File: src/rtl/b13_rx.sv
// b13_rx: 8N1 serial receiver, MSB-first data, single-byte holding register
// with sticky framing and overrun flags.
// Optional build macro: B13_RX_MAJORITY_EN selects 3-sample majority voting
// for every bit decision; sample timing is identical in both builds.
module b13_rx #(
    parameter int unsigned BIT_PERIOD  = 106,
    parameter int unsigned HALF_PERIOD = BIT_PERIOD / 2
) (
    input  logic       clock,
    input  logic       reset,
    input  logic       serial_in,
    input  logic       rd_ack,
    output logic [7:0] data_out,
    output logic       data_valid,
    output logic       dsr,
    output logic       frame_err,
    output logic       overrun_err,
    output logic       busy
);

    typedef enum logic [2:0] {
        R_IDLE,
        R_START,
        R_DATA,
        R_STOP,
        R_BREAK
    } state_t;

    localparam logic [15:0] HALF_LAST = 16'(HALF_PERIOD - 1);
    localparam logic [15:0] BIT_LAST  = 16'(BIT_PERIOD - 1);

    state_t      state;
    state_t      state_next;
    logic [15:0] cnt;
    logic [2:0]  bit_idx;
    logic [7:0]  shift_reg;
    logic        sync_q;
    logic        rx;
    logic [1:0]  prime_q;
    logic        armed;
    logic        bit_val;
    logic        at_half;
    logic        at_bit;
    logic        shift_en;
    logic        deliver_set;
    logic        deliver_q;
    logic        frame_set;
    logic        ack_take;

    // Two-flop synchronizer for the asynchronous line; idles high out of reset
    always_ff @(posedge clock or negedge reset) begin
        if (!reset) begin
            sync_q <= 1'b1;
            rx     <= 1'b1;
        end else begin
            sync_q <= serial_in;
            rx     <= sync_q;
        end
    end

    // The synchronizer's reset value is not a real line sample, so start
    // detection stays disarmed until a genuine idle-high has been seen.
    always_ff @(posedge clock or negedge reset) begin
        if (!reset) begin
            prime_q <= '0;
            armed   <= 1'b0;
        end else begin
            prime_q <= {prime_q[0], 1'b1};
            if (prime_q[1] && rx)
                armed <= 1'b1;
        end
    end

`ifdef B13_RX_MAJORITY_EN
    logic rx_d1;
    logic rx_d2;

    // Two-deep history of rx for the three-sample vote ending at the sample point
    always_ff @(posedge clock or negedge reset) begin
        if (!reset) begin
            rx_d1 <= 1'b1;
            rx_d2 <= 1'b1;
        end else begin
            rx_d1 <= rx;
            rx_d2 <= rx_d1;
        end
    end

    assign bit_val = (rx & rx_d1) | (rx & rx_d2) | (rx_d1 & rx_d2);
`else
    assign bit_val = rx;
`endif

    // Next-state and per-cycle event decode
    always_comb begin
        state_next  = state;
        at_half     = (cnt == HALF_LAST);
        at_bit      = (cnt == BIT_LAST);
        shift_en    = 1'b0;
        deliver_set = 1'b0;
        frame_set   = 1'b0;
        case (state)
            R_IDLE: begin
                if (armed && !rx)
                    state_next = R_START;
            end
            R_START: begin
                if (at_half)
                    state_next = bit_val ? R_IDLE : R_DATA;
            end
            R_DATA: begin
                if (at_bit) begin
                    shift_en = 1'b1;
                    if (bit_idx == 3'd7)
                        state_next = R_STOP;
                end
            end
            R_STOP: begin
                if (at_bit) begin
                    if (bit_val) begin
                        deliver_set = 1'b1;
                        state_next  = R_IDLE;
                    end else begin
                        frame_set  = 1'b1;
                        state_next = R_BREAK;
                    end
                end
            end
            R_BREAK: begin
                if (rx)
                    state_next = R_IDLE;
            end
            default: state_next = R_IDLE;
        endcase
    end

    // State register, bit-period counter, bit index and data shift register
    always_ff @(posedge clock or negedge reset) begin
        if (!reset) begin
            state     <= R_IDLE;
            cnt       <= '0;
            bit_idx   <= '0;
            shift_reg <= '0;
            deliver_q <= 1'b0;
        end else begin
            state     <= state_next;
            deliver_q <= deliver_set;
            if (state_next != state || shift_en)
                cnt <= '0;
            else if (state inside {R_START, R_DATA, R_STOP})
                cnt <= cnt + 16'd1;
            if (state != R_DATA)
                bit_idx <= '0;
            else if (shift_en)
                bit_idx <= bit_idx + 3'd1;
            if (shift_en)
                shift_reg <= {shift_reg[6:0], bit_val};
        end
    end

    assign ack_take = rd_ack & data_valid;

    // Holding register, consumer handshake and sticky error flags.
    // A delivery coinciding with an accepted rd_ack replaces the byte and
    // counts as a read of the old one, so errors clear rather than overrun.
    always_ff @(posedge clock or negedge reset) begin
        if (!reset) begin
            data_out    <= '0;
            data_valid  <= 1'b0;
            dsr         <= 1'b0;
            frame_err   <= 1'b0;
            overrun_err <= 1'b0;
        end else begin
            dsr <= ~data_valid;
            if (deliver_q) begin
                if (data_valid && !rd_ack) begin
                    overrun_err <= 1'b1;
                end else begin
                    data_out   <= shift_reg;
                    data_valid <= 1'b1;
                    if (ack_take) begin
                        overrun_err <= 1'b0;
                        frame_err   <= 1'b0;
                    end
                end
            end else if (ack_take) begin
                data_valid  <= 1'b0;
                overrun_err <= 1'b0;
                frame_err   <= 1'b0;
            end
            if (frame_set)
                frame_err <= 1'b1;
        end
    end

    assign busy = (state != R_IDLE);

endmodule

File: config.mk
export PLATFORM = asap7
export DESIGN_NAME = b13_rx
export DESIGN_NICKNAME = d
export VERILOG_FILES = /design/src/rtl/b13_rx.sv
export SDC_FILE = /design/constraint.sdc
export NUM_CORES = 1
export LEC_CHECK = 0
export BUFFER_PORTS_ARGS = -buffer_cell BUFx2_ASAP7_75t_R
export CAP_MARGIN = 20
export CORE_ASPECT_RATIO = 1.75
export CORE_MARGIN = 1.2
export CORE_UTILIZATION = 40
export CORNER = BC
export CTS_BUF_LIST = BUFx4_ASAP7_75t_R BUFx8_ASAP7_75t_R
export DETAILED_ROUTE_END_ITERATION = 16
export PLACE_DENSITY = 0.7
export SYNTH_ARGS = -nofsm -noshare
export SYNTH_HDL_FRONTEND = slang
export SYNTH_SLANG_ARGS = --single-unit
export TNS_END_PERCENT = 10
File: constraint.sdc
# times in ps, capacitances in fF
create_clock -name clock -period 312 [get_ports clock]
set_clock_uncertainty 20 [all_clocks]
set_input_delay 15.6 -clock clock [delete_from_list [all_inputs] [get_ports clock]]
set_output_delay 15.6 -clock clock [all_outputs]
set_load 1 [all_outputs]
After elaboration in Yosys (flattened, before gate mapping)
Cells that the tools add are included.
{ "op_classes": {"eq_ne": 11, "bitwise": 3, "add_sub_neg": 2, "n_mux": 31, "reduce_logical": 14} }
{ "ops": {"columns": ["operator", "n"], "rows": [
  ["$mux 16", 2],
  ["$mux 3", 9],
  ["$mux 1", 18],
  ["$add 16x1->16 const B", 1],
  ["$eq 16x6->1 const B", 1],
  ["$eq 16x7->1 const B", 1],
  ["$pmux 3 s5", 1],
  ["$eq 3x2->1 const B", 2],
  ["$eq 3x3->1 const B", 2],
  ["$reduce_bool 2->1", 3],
  ["$reduce_bool 3->1", 2],
  ["$reduce_and 2->1", 2],
  ["$add 3x1->3 const B", 1],
  ["$eq 3x1->1 const B", 1],
  ["$logic_and 1x1->1", 3],
  ["$logic_not 3->1", 1],
  ["$ne 3x2->1 const B", 1],
  ["$ne 3x3->1", 1],
  ["$ne 3x3->1 const B", 1],
  ["$logic_not 1->1", 2],
  ["$mux 2", 1],
  ["$ne 2x2->1 const B", 1],
  ["$not 1->1", 2],
  ["$and 1x1->1", 1],
  ["$logic_or 1x1->1", 1]
]} }
{ "totals": {"output_inout_bits": 13, "reg_bits": 48} }

Depth between registers and ports, before layout
Gate-level depths: netlist (run 1).
{ "logic_depth": {"ltp_word": 7, "depth_mapped": 9, "depth_no_buf": 6} }

Worst setup path before layout (run 1)
Ideal clock, no wire load.
{ "synth_timing": {"kind": "reg2reg", "from": "reg state[1]", "to": "reg cnt[15]", "synth_period_minus_slack_ps": 273.8, "arrival_time_ps": 239.0, "path_stages_with_launch": 8, "slack_ps": 38.2, "setup_time_ps": 14.8, "path_cell_list": "DFFASRHQNx1 -> AND2x4 -> OR5x1 -> BUFx3 -> OR4x2 -> OR5x1 -> XOR2x2 -> AND3x2"} }
{ "synth_via": {"elab_chain_len": 6, "elab_cells_between_ends": 18, "cone_classes": "5 x eq/ne; 9 x mux; 4 x reduce/logical"} }
{ "synth_rtl": {"columns": ["item", "line_no", "source"], "rows": [
  ["start: declaration", "32", "state_t state;"],
  ["start signal: assignment", "146", "state <= state_next;"],
  ["$mux 3", "114", "if (bit_idx == 3'd7)"],
  ["$mux 3", "112", "if (at_bit) begin"],
  ["$pmux 3 s5", "102", "case (state)"],
  ["$ne 3x3->1", "148", "if (state_next != state || shift_en)"],
  ["$logic_or 1x1->1", "148", null],
  ["$mux 16 / $reduce_bool 2->1 (equally long branches)", null, null],
  ["end signal: assignment", "151", "cnt <= cnt + 16'd1;"],
  ["end: declaration", "34", "logic [15:0] cnt;"]
]} }
Parallel ways exist; a longest one is shown, timed or not.
A chain may end at the register's enable or synchronous reset.

Worst setup path in the final report (run 1)
{ "layout_timing": {"from": "reg state[1]", "to": "reg cnt[12]"} }
The elaborated chain is that of the path after synthesis.

==> results of run 1 <==
power by group through the flow:
stage / sequential (mW) / combinational (mW) / clock, mW
floorplan: 0.210 / 0.167 / 0
global placement: 0.224 / 0.167 / 0
detailed placement: 0.225 / 0.167 / 0
CTS: 0.220 / 0.173 / 0.144
global route: 0.222 / 0.181 / 0.150
finish: 0.220 / 0.172 / 0.141
synthesized netlist by cell type (3+ instances only):
cell         number  share of area [%]
AND2x2            9                2.3
INVx1            21                2.7
OAI21x1           8                2.7
AND3x1           14                3.6
NAND3x1           3                1.4
OA21x2           14                4.1
NOR2x1            3               0.76
AND4x2            3                1.0
OR3x1            12                3.0
OR5x1             7                2.4
OR4x1             6                1.8
BUFx3             6                1.5
AOI21x1           9                3.0
DFFASRHQNx1      48                 53
NAND2x1          20                5.1
AND4x1            7                2.1
XOR2x2           11                5.1
BUFx2             3               0.63
final cells by class:
| cell class | instances | area, sq um |
|---|---|---|
| flip-flops and latches | 48 | 18.2 |
| well taps | 88 | 2.57 |
| fillers | 450 | 40.9 |
| repair buffers | 36 | 2.67 |
| clock inverters | 1 | 0.0729 |
| inverters | 22 | 1.01 |
| clock buffers | 7 | 0.860 |
| tie cells | 49 | 2.14 |
| multi-input cells | 136 | 14.3 |
cell families (layout without fill, tap and decap cells):
group           after synthesis  count (layout)  synth area share, %
simple gates                 92              92                 26.1
flops                        48              48                 52.8
compound gates               33              33                 10.4
buf+inv                      32              66                 5.42
xor+xnor                     11              11                 5.12
other cells                   1              49                0.127
worst max-delay path: cells and delay by family (launching register included):
family	cells	cell delay (ps)
buffers and inverters	1	19
DFF	1	59
and+or+nand+nor	6	166
metal layers:
| layer | global-route usage [%] | share of wire [%] |
|---|---|---|
| M7 | 0 | 0 |
| M6 | 0 | 0 |
| M2 | 9.16 | 34 |
| M4 | 1.51 | 5.1 |
| M5 | 1.93 | 2.7 |
| M3 | 12.6 | 58 |
how the worst max path moves through the flow:
stage                   from  endpoint  slack [ps]
floorplan           state[1]   cnt[15]          38
global placement    state[0]   cnt[12]          41
detailed placement  state[1]   cnt[12]          39
CTS                 state[1]   cnt[12]          36
global route        state[0]   cnt[12]          30
finish              state[1]   cnt[12]          35
stage by stage:
| stage | power, mW | hold WS [ps] | cell area [sq um] |
|---|---|---|---|
| final | 0.533 | 7.11 | 41.9 |
| after global routing | 0.553 | 7.23 | 41.9 |
| after CTS | 0.537 | 6.44 | 41.9 |
| after detailed placement | 0.392 | -3.26 | 39.7 |
| after global placement | 0.390 | -3.21 | 39.7 |
| after floorplan | 0.377 | -30.2 | 36.6 |
cells in the final DEF, fill, tap and decap left out, types with 2 or more instances in the layout:
cell type | Yosys | layout
AND2x2 | 9 | 9
OR4x2 | 2 | 2
OR4x1 | 6 | 6
AOI21x1 | 9 | 9
AND4x1 | 7 | 7
BUFx8 | 0 | 2
BUFx4 | 0 | 5
NOR2x1 | 3 | 3
BUFx2 | 3 | 33
AND4x2 | 3 | 3
OA21x2 | 14 | 14
INVx1 | 21 | 21
AND2x4 | 2 | 2
NAND3x1 | 3 | 3
NAND2x1 | 20 | 20
OAI21x1 | 8 | 8
DFFASRHQNx1 | 48 | 48
AND3x1 | 14 | 14
OR5x1 | 7 | 7
AO21x1 | 2 | 2
BUFx3 | 6 | 3
OR3x1 | 12 | 12
TIEHIx1 | 1 | 49
XOR2x2 | 11 | 11
==> summary.txt, run 1 <==
CTS
  • CTS tree: built
  • Num CTS Buffers: 5
  • Clock Tree Buf Depth: 2
  • CTS Root Cell: BUFx4
  • Hold_buf cts: 17
  • Clock latency at the later pin of the worst-skew pair: 43 ps
  • Cts repair resizes: 0
  • # Post-CTS Setup Buffers: 0
  • Clock sink count: 48
  • H-tree depth: 2
  • Reg clk slew, reported paths: 19 ps

Worst setup path
  • R2R cell count: 7
  • CP Class: reg -> reg
  • Worst path cell trace: AND2x4 -> OR5x1 -> BUFx3 -> OR5x1 -> OR4x1 -> NAND2x1 -> AND4x2
  • Worst EP required: 322 ps
  • WP data arrival: 288 ps
  • Reg-to-Reg End: cnt[12]
  • Worst path max stage delay: 59 ps
  • Peak fanout along the critical path: 7
  • Slowest-stage cell, CP: DFFASRHQNx1
  • Worst r2r src: state[1]
  • Crit. End Element: register
  • Flop-to-flop setup slack: between 30 and 40 ps
  • Most frequent CP cell: OR5x1
  • Crit start category: register

Power
  • Sw Share: 37.0%
  • Maximum vdd drop: 3830 uV
  • Sw power: a little under 0.2 mW
  • Pint: between 0.3 and 0.4 mW
  • Pleak: between 20 and 25 nW
  • Gate power share: between 30% and 40%
  • Clk pwr share: 26.4%
  • Reg power frac: 41.3%
  • Total power divided by cell area: 12,700 nW/um^2

Finish
  • Largest register FFs: 16
  • Area Overhead vs Synth: 21.5%
  • Final Util: 50.6%
  • Proportion of layout cells with a drive suffix above 1: roughly 30%
  • Fin cells: 387
  • Nets: 302
  • Antenna cells: 0

Place
  • Port Buffer Count: 16
  • Dpl cells: 362
  • Post-Place Setup Slack: 39.3 ps
  • Routability cong.: approximately 0.51
  • Hpwl dp: 397 um

Yosys
  • Sequential cell area fraction in the yosys report: 52.8%
  • Mapped Cells: 217
  • Yosys warns: 1
  • Post-synthesis async set-or-reset flop share: 100%
  • Synthesized area: 34.5 sq um
  • Top_reg_cell synth: DFFASRHQNx1
  • Yosys cell types: 28
  • Synthesis-stage register bit count: 48
  • Syn avg cell area: 0.159 sq um

Global routing
  • First-pass GRT wire length: 937 um
  • GRT Overall Usage: about 5.3%
  • Vias in the first global route: 2,178
  • Largest net degree at the start of global routing: 47
  • GR Overflow Total: 0

Timing
  • Peak Freq: roughly 3600 MHz
  • Final Critical Period: about 280 ps
  • Slew Limit Headroom: 52.5%
  • Slew Limit Fails: 0
  • RSZ-0062 raised after global routing: no
  • Total negative slack: 0 ps
  • Final worst slack: 34.7 ps
  • Worst Tran Pin Value: ~150 ps
  • Hold Vio Cnt, Final: 0
  • Tcrit/Tclk final: between 80% and 90%
  • Final setup violation count: 0

Floorplan
  • Die X: 9.42 um
  • Cell Rows: 44
  • Io pins: 17
  • Starting Density: 41.6%
  • Core area: 82.8 sq um
  • Die Ht: roughly 15 um
  • Die area: 138 sq um

Flow run
  • Max Cap Violations: 0

Status
  • Status: complete, no violations

Detailed routing
  • Detailed-route vias per instance: 5.59
  • Routed length on M4: around 28 um
  • Via count: 2,163
  • DRT Pass-1 Iters: 2
  • M3 wire len: 321 um
  • Routed WL per cell: 1.43 um
  • Final WL: 553 um
  • WL M2: 187 um
  • DRT iter0 DRCs: 6
  • DRT antenna net count: 0
  • Drt drc: 0

Min path
  • Hold path start: rd_ack
  • Hold endpoint: data_valid
  • Hold crit path type: in -> reg
  • Hold depth: 6
Note: power is estimated with default switching activity, not from simulation.
==> inputs of run 2 (changes only) <==
--- a/config.mk
+++ b/config.mk
@@ -9,11 +9,11 @@
 export CAP_MARGIN = 20
 export CORE_ASPECT_RATIO = 1.75
 export CORE_MARGIN = 1.2
-export CORE_UTILIZATION = 40
+export CORE_UTILIZATION = 45
 export CORNER = BC
 export CTS_BUF_LIST = BUFx4_ASAP7_75t_R BUFx8_ASAP7_75t_R
 export DETAILED_ROUTE_END_ITERATION = 16
-export PLACE_DENSITY = 0.7
+export PLACE_DENSITY = 0.75
 export SYNTH_ARGS = -nofsm -noshare
 export SYNTH_HDL_FRONTEND = slang
 export SYNTH_SLANG_ARGS = --single-unit
==> run 2 against run 1 <==
Effect of this change:
- routed wire length is 1.3% lower
- sequential cell count stayed put
- sequential power hardly changed
- critical path type unchanged
- critical endpoint unchanged
- largest cell class unchanged
- largest power group unchanged
==> summary.txt, run 2 (synthesis results as in run 1) <==
Power
  • Reg power frac: 41.5% (+0.2 points)
  • Pleak: 19.9 nW (-1.2%)
  • Total power divided by cell area: 12,800 nW/um^2 (+0.42%)
  • Sw Share: 36.9% (about the same)
  • Sw power: 0.196 mW (-0.41%)
  • Gate power share: 32.7% (+0.4 points)
  • Maximum vdd drop: 3130 uV (-18%)
  • Clk pwr share: 25.8% (-0.6 points)
  • PnR Total Power: 0.531 mW (-0.35%)
  • Pint: 0.335 mW (-0.31%)

Place
  • Post-DP Area: 39.5 sq um (-0.51%)
  • Post-Place Setup Slack: 38.3 ps (-0.971 ps)
  • Port Buffer Count: 16 (unchanged)
  • Hpwl dp: 392 um (-1.3%)
  • Routability cong.: 0.508 (+0.34%)
  • Dpl cells: 357 (-1.4%)

CTS
  • Reg clk slew, reported paths: 18 ps (about the same)
  • H-tree depth: 2 (unchanged)
  • Cts repair resizes: 0 (unchanged)
  • Clock sink count: 48 (unchanged)
  • Hold_buf cts: 16 (-1)
  • CTS Root Cell: BUFx4
  • CTS tree: built
  • # Post-CTS Setup Buffers: 0 (unchanged)
  • Clock latency at the later pin of the worst-skew pair: 43 ps (about the same)
  • Num CTS Buffers: 5 (unchanged)
  • Clock Tree Buf Depth: 2 (unchanged)

Finish
  • Most common cell after layout, fill and taps aside: TIEHIx1
  • Antenna cells: 0 (unchanged)
  • Nets: 300 (-0.66%)
  • Final Util: 56.1% (+5.5 points)
  • Most frequent cells in the layout: TIEHIx1, DFFASRHQNx1, BUFx2
  • Area Overhead vs Synth: 20.6%
  • Filler cells: 389 (-14%)
  • Fin cells: 381 (-1.6%)
  • Post-route cell area: 41.5 sq um (-0.77%)
  • Largest register FFs: 16 (unchanged)
  • Proportion of layout cells with a drive suffix above 1: 29.6% (-0.47 points)

Timing
  • Worst Tran Pin Value: 145 ps (-6.66 ps)
  • Hold Slack: 2.42 ps (-4.69 ps)
  • Final setup violation count: 0 (unchanged)
  • Total negative slack: 0 ps (unchanged)
  • Tcrit/Tclk final: 89.4% (+0.50 points)
  • Slew Limit Headroom: 54.6% (+2.1 points)
  • Hold Vio Cnt, Final: 0 (unchanged)
  • Slew Limit Fails: 0 (unchanged)
  • Final Critical Period: 279 ps (+1.55 ps)
  • Final worst slack: 33.2 ps (-1.55 ps)
  • Peak Freq: 3590 MHz (-0.55%)
  • RSZ-0062 raised after global routing: no

Worst setup path
  • WP data arrival: 290 ps (+2 ps)
  • Peak fanout along the critical path: 7 (unchanged)
  • Worst EP required: 323 ps (about the same)
  • Crit start category: register
  • Slowest-stage cell, CP: DFFASRHQNx1
  • Worst path cell trace: AND2x4 -> OR5x1 -> BUFx3 -> OR5x1 -> OR4x1 -> NAND2x1 -> AND4x2
  • Worst path max stage delay: 57 ps (-2 ps)
  • Crit. End Element: register
  • Most frequent CP cell: OR5x1
  • CP Class: reg -> reg

Detailed routing
  • Detailed-route vias per instance: 5.72 (+2.4%)
  • Drt drc: 0 (unchanged)
  • DRT antenna net count: 0 (unchanged)
  • DRT iter0 DRCs: 52 (+46)
  • Final WL: 546 um (-1.3%)
  • Via count: 2,181 (+0.83%)
  • DRT Pass-1 Iters: 2 (unchanged)
  • Routed WL per cell: 1.43 um (+0.29%)

Min path
  • Hold crit path type: in -> async

Global routing
  • GRT Overall Usage: 5.68% (+0.40 points)
  • Largest net degree at the start of global routing: 47 (unchanged)
  • Vias in the first global route: 2,081 (-4.5%)
  • GR Overflow Total: 0 (unchanged)
  • First-pass GRT wire length: 917 um (-2.1%)

Status
  • Status: complete, no violations

Floorplan
  • Cell Rows: 42 (-4.5%)
  • Starting Density: 46.5% (+4.9 points)
  • Core area: 74.1 sq um (-10%)
  • Die X: 9.01 um (-4.3%)
  • Die area: 126 sq um (-8.8%)
  • Die Ht: 14.0 um (-4.8%)
  • Io pins: 17 (unchanged)

Flow run
  • Max Cap Violations: 0 (unchanged)
## run 2: power by group through the flow
| stage | Clock [mW] | Combinational, mW | Sequential [mW] |
|---|---|---|---|
| global placement | 0 | 0.166 | 0.224 |
| global route | 0.147 | 0.180 | 0.221 |
| floorplan | 0 | 0.167 | 0.210 |
| finish | 0.137 | 0.174 | 0.220 |
| CTS | 0.140 | 0.173 | 0.220 |
| detailed placement | 0 | 0.167 | 0.225 |
## run 2: path summary, 6_finish.rpt
check	to	slack, ps	cells past startpoint	startpoint
max	cnt[12]	33	7	state[0]
min reg2reg	prime_q[1]	11	1	prime_q[0]
max in group asynchronous	shift_reg[6]	205	6	reset
max reg2reg	cnt[12]	33	7	state[0]
min in group clock	data_valid	8	6	rd_ack
min	sync_q	2	6	reset
## run 2: critical path: cells and delay by family, from the launching register on
family,cells,cell delay (ps)
buffers and inverters,1,19
DFF,1,57
and+or+nand+nor,6,168
## run 2: layer usage
layer  GRT usage (%)  routed length (um)  vias up
M1                 -                   -      848
M2              10.3                 177     1249
M3              13.1                 316       69
M4              1.77                  38       15
M5              2.18                  14        0
M6                 0                   0        0
M7                 0                   0        -
## run 2: cell type report
class | instances | area, sq um | share of cell area [%]
Sequential cell | 48 | 18.2 | 43.8
Multi-Input combinational cell | 136 | 14.3 | 34.5
Timing Repair Buffer | 34 | 2.51 | 6.04
Tap cell | 84 | 2.45 | 5.90
Tie cell | 49 | 2.14 | 5.16
Inverter | 22 | 1.01 | 2.42
Clock buffer | 8 | 0.889 | 2.14
==> inputs of run 3 (changes only) <==
--- a/config.mk
+++ b/config.mk
@@ -5,6 +5,7 @@
 export SDC_FILE = /design/constraint.sdc
 export NUM_CORES = 1
 export LEC_CHECK = 0
+export ABC_AREA = 1
 export BUFFER_PORTS_ARGS = -buffer_cell BUFx2_ASAP7_75t_R
 export CAP_MARGIN = 20
 export CORE_ASPECT_RATIO = 1.75
==> run 3 against run 2 <==
Effect of this change:
- combinational power fell by 20%
- critical path depth increased by 3
- final cell count increased by 17%
- core utilization fell by 0.20 points
- fmax is 1.6% lower
- non-clock buffer count is the same
- critical path type unchanged
==> summary.txt, run 3 <==
Timing
  • Hold Vio Cnt, Final: 0 (unchanged)
  • Peak Freq: 3530 MHz (-1.6%)
  • Tcrit/Tclk final: 90.8% (+1.4 points)
  • Final worst slack: 28.8 ps (-4.40 ps)
  • Slew Limit Fails: 0 (unchanged)
  • Worst Tran Pin Value: 89.6 ps (-55.8 ps)
  • Final Critical Period: 283 ps (+4.40 ps)
  • Final setup violation count: 0 (unchanged)
  • Slew Limit Headroom: 72.0% (+17 points)
  • Total negative slack: 0 ps (unchanged)
  • RSZ-0062 raised after global routing: no

Worst setup path
  • WP data arrival: 294 ps (+4 ps)
  • Flop-to-flop setup slack: 29 ps (-4 ps)
  • Critical path's top delay family: simple AND/OR/NAND/NOR gates
  • Buf/Inv on CP: 1 (unchanged)
  • Peak fanout along the critical path: 15 (+8)
  • Reg-to-Reg End: cnt[13]
  • Worst EP required: 323 ps (about the same)
  • CP Class: reg -> reg
  • Crit. End Element: register
  • Crit start category: register
  • Worst path cell trace: NAND2x2 -> NOR2x2 -> NAND2x2 -> NOR2x2 -> NAND2x2 -> AND4x1 -> NAND2x1 -> NOR2x2 -> INVx2 -> AOI211x1
  • Worst r2r src: cnt[11]
  • R2R cell count: 10 (+3)
  • Worst path max stage delay: 61 ps (+3 ps)
  • Slowest-stage cell, CP: DFFASRHQNx1
  • Number of stages on the worst setup path: 10 (+3)

Yosys
  • Top_reg_cell synth: DFFASRHQNx1
  • Post-synthesis async set-or-reset flop share: 100% (unchanged)
  • Synthesized area: 38.5 sq um (+12%)
  • Synth area leaders: DFFASRHQNx1, NAND2x1, NOR2x1
  • Yosys warns: 1 (unchanged)
  • Top-area cell type share of the netlist area: 47.3% (-5.6 points)
  • Top post-synthesis cells by count: INVx1, DFFASRHQNx1, NAND2x1
  • Mapped Cells: 277 (+28%)
  • Top-count cell post-synth: INVx1
  • Leading area contributor after synthesis: DFFASRHQNx1
  • Sequential cell area fraction in the yosys report: 47.3% (-5.6 points)
  • Yosys cell types: 28 (unchanged)
  • Synthesis-stage register bit count: 48 (unchanged)
  • Syn avg cell area: 0.139 sq um (-12%)

Global routing
  • First-pass GRT wire length: 1030 um (+13%)
  • Grt M3 use: 13.8% (+0.68 points)
  • Vias in the first global route: 2,398 (+15%)
  • Largest net degree at the start of global routing: 29 (-38%)
  • GR Overflow Total: 0 (unchanged)
  • Global Route M4 Usage: 1.25% (-0.53 points)
  • M2 usage: 10.6% (+0.27 points)
  • Most Crowded Layer GR: M3
  • GRT Overall Usage: 5.83% (+0.15 points)

Finish
  • Most frequent cells in the layout: INVx1, TIEHIx1, DFFASRHQNx1
  • Most common cell after layout, fill and taps aside: INVx1
  • Largest register FFs: 16 (unchanged)
  • Antenna cells: 0 (unchanged)
  • Area Overhead vs Synth: 19.1%
  • Nets: 363 (+21%)
  • Proportion of layout cells with a drive suffix above 1: 20.1% (-9.6 points)
  • Filler cells: 445 (+14%)

Power
  • Reg power frac: 41.4% (about the same)
  • Pint: 0.296 mW (-12%)
  • Gate power share: 29.5% (-3.2 points)
  • Sw power: 0.175 mW (-11%)
  • Maximum vdd drop: 2780 uV (-11%)
  • Sw Share: 37.2% (+0.25 points)
  • Total power divided by cell area: 10,300 nW/um^2 (-20%)
  • Pleak: 22.0 nW (+11%)
  • Clk pwr share: 29.1% (+3.3 points)

CTS
  • CTS tree: built
  • CTS Root Cell: BUFx4
  • Num CTS Buffers: 5 (unchanged)
  • Clock latency at the later pin of the worst-skew pair: 43 ps (about the same)
  • Clock Tree Buf Depth: 2 (unchanged)
  • Reg clk slew, reported paths: 19 ps (about the same)
  • Clock sink count: 48 (unchanged)
  • H-tree depth: 2 (unchanged)

Min path
  • Hold crit path type: in -> reg
  • Hold path start: rd_ack
  • Hold depth: 6
  • Hold endpoint: data_valid

Floorplan
  • Starting Density: 46.9% (+0.39 points)
  • Core area: 82.1 sq um (+11%)
  • Die X: 9.39 um (+4.2%)
  • Die area: 137 sq um (+9.1%)
  • Io pins: 17 (unchanged)
  • Die Ht: 14.6 um (+4.7%)
  • Cell Rows: 44 (+4.8%)

Place
  • Routability cong.: 0.526 (+3.6%)
  • Port Buffer Count: 16 (unchanged)
  • Post-Place Setup Slack: 32.6 ps (-5.72 ps)
  • Hpwl dp: 442 um (+13%)

Detailed routing
  • Via count: 2,376 (+8.9%)
  • Final WL: 600 um (+9.9%)
  • Detailed-route vias per instance: 5.32 (-7.1%)
  • Drt drc: 0 (unchanged)
  • DRT Pass-1 Iters: 3 (+1)
  • DRT antenna net count: 0 (unchanged)
  • Routed WL per cell: 1.34 um (-6.3%)
  • DRT iter0 DRCs: 24 (-54%)

Flow run
  • Max Cap Violations: 0 (unchanged)

Status
  • Status: complete, no violations
## run 3: changes by cell type in the layout (fill, tap and decap cells not counted), sizes merged, moves of 7 or more
cell and change:
INV +34, XOR2 -10, NOR2 +39, AO21 +21, NAND2 +26, OR3 -14
OA21 -13, OR5 -7
## run 3: per-layer routing
layer  vias up  wire (um)
M1         965          -
M2        1330        203
M3          67        351
M4          14         27
M5           0         18
M6           0          0
M7           -          0
## run 3: worst max-delay path by stage
| stage | slack [ps] | startpoint | end |
|---|---|---|---|
| CTS | 30 | cnt[9] | cnt[13] |
| detailed placement | 33 | cnt[11] | cnt[13] |
| global placement | 37 | cnt[11] | cnt[13] |
| finish | 29 | cnt[11] | cnt[13] |
| global route | 20 | cnt[11] | cnt[5] |
| floorplan | 45 | cnt[11] | cnt[12] |
## run 3: stage by stage
| step | power [mW] | area [sq um] | util (%) | hold WS, ps | cells |
|---|---|---|---|---|---|
| 6_report | 0.471 | 45.9 | 55.9 | 5.78 | 447 |
| 5_1_grt | 0.489 | 45.9 | 55.9 | 5.19 | 447 |
| 4_1_cts | 0.475 | 45.9 | 55.9 | 3.55 | 447 |
| 3_5_place_dp | 0.335 | 43.8 | 53.4 | -3.27 | 424 |
| 3_3_place_gp | 0.334 | 43.8 | 53.4 | -3.27 | 424 |
| 2_1_floorplan | 0.321 | 40.6 | - | -30.2 | 325 |
## run 3: what timing repair did
item                                   4_1_cts  5_1_grt
hold buffers                                16        0
endpoints found under the hold margin       58        0
gates resized for setup                      0        0
setup buffers                                0        0
## run 3: worst reg2reg max path, stage delays in order, from the launching register on
cell and delay, ps:
DFFASRHQNx1 61, NAND2x2 19, NOR2x2 12, NAND2x2 17, NOR2x2 18, NAND2x2 20, AND4x1 27, NAND2x1 10
NOR2x2 30, INVx2 22, AOI211x1 14
## run 3: kinds of logic (layout without fill, tap and decap cells)
family,after synthesis,count (layout),synth area share (%)
and+or+nand+nor,123,123,32.7
other,1,49,0.114
buffers and inverters,63,97,8.33
DFF,48,48,47.3
AOI/OAI and AO/OA,41,41,11.2
xor gates and xnor gates,1,1,0.417
## run 3: final cells by class
class	instances	area (sq um)	area share (%)
sequential	48	18.2	39.7
tap	88	2.57	5.59
multi-input combinational	165	17.1	37.2
inverter	56	2.54	5.53
timing repair buffer	34	2.51	5.47
clock buffer	7	0.860	1.88
tie	49	2.14	4.67
## run 3: power groups by stage
stage	Sequential [mW]	Combinational (mW)	Clock [mW]
detailed placement	0.200	0.135	0
finish	0.195	0.139	0.137
floorplan	0.198	0.123	0
global route	0.196	0.147	0.146
CTS	0.195	0.140	0.140
global placement	0.200	0.134	0
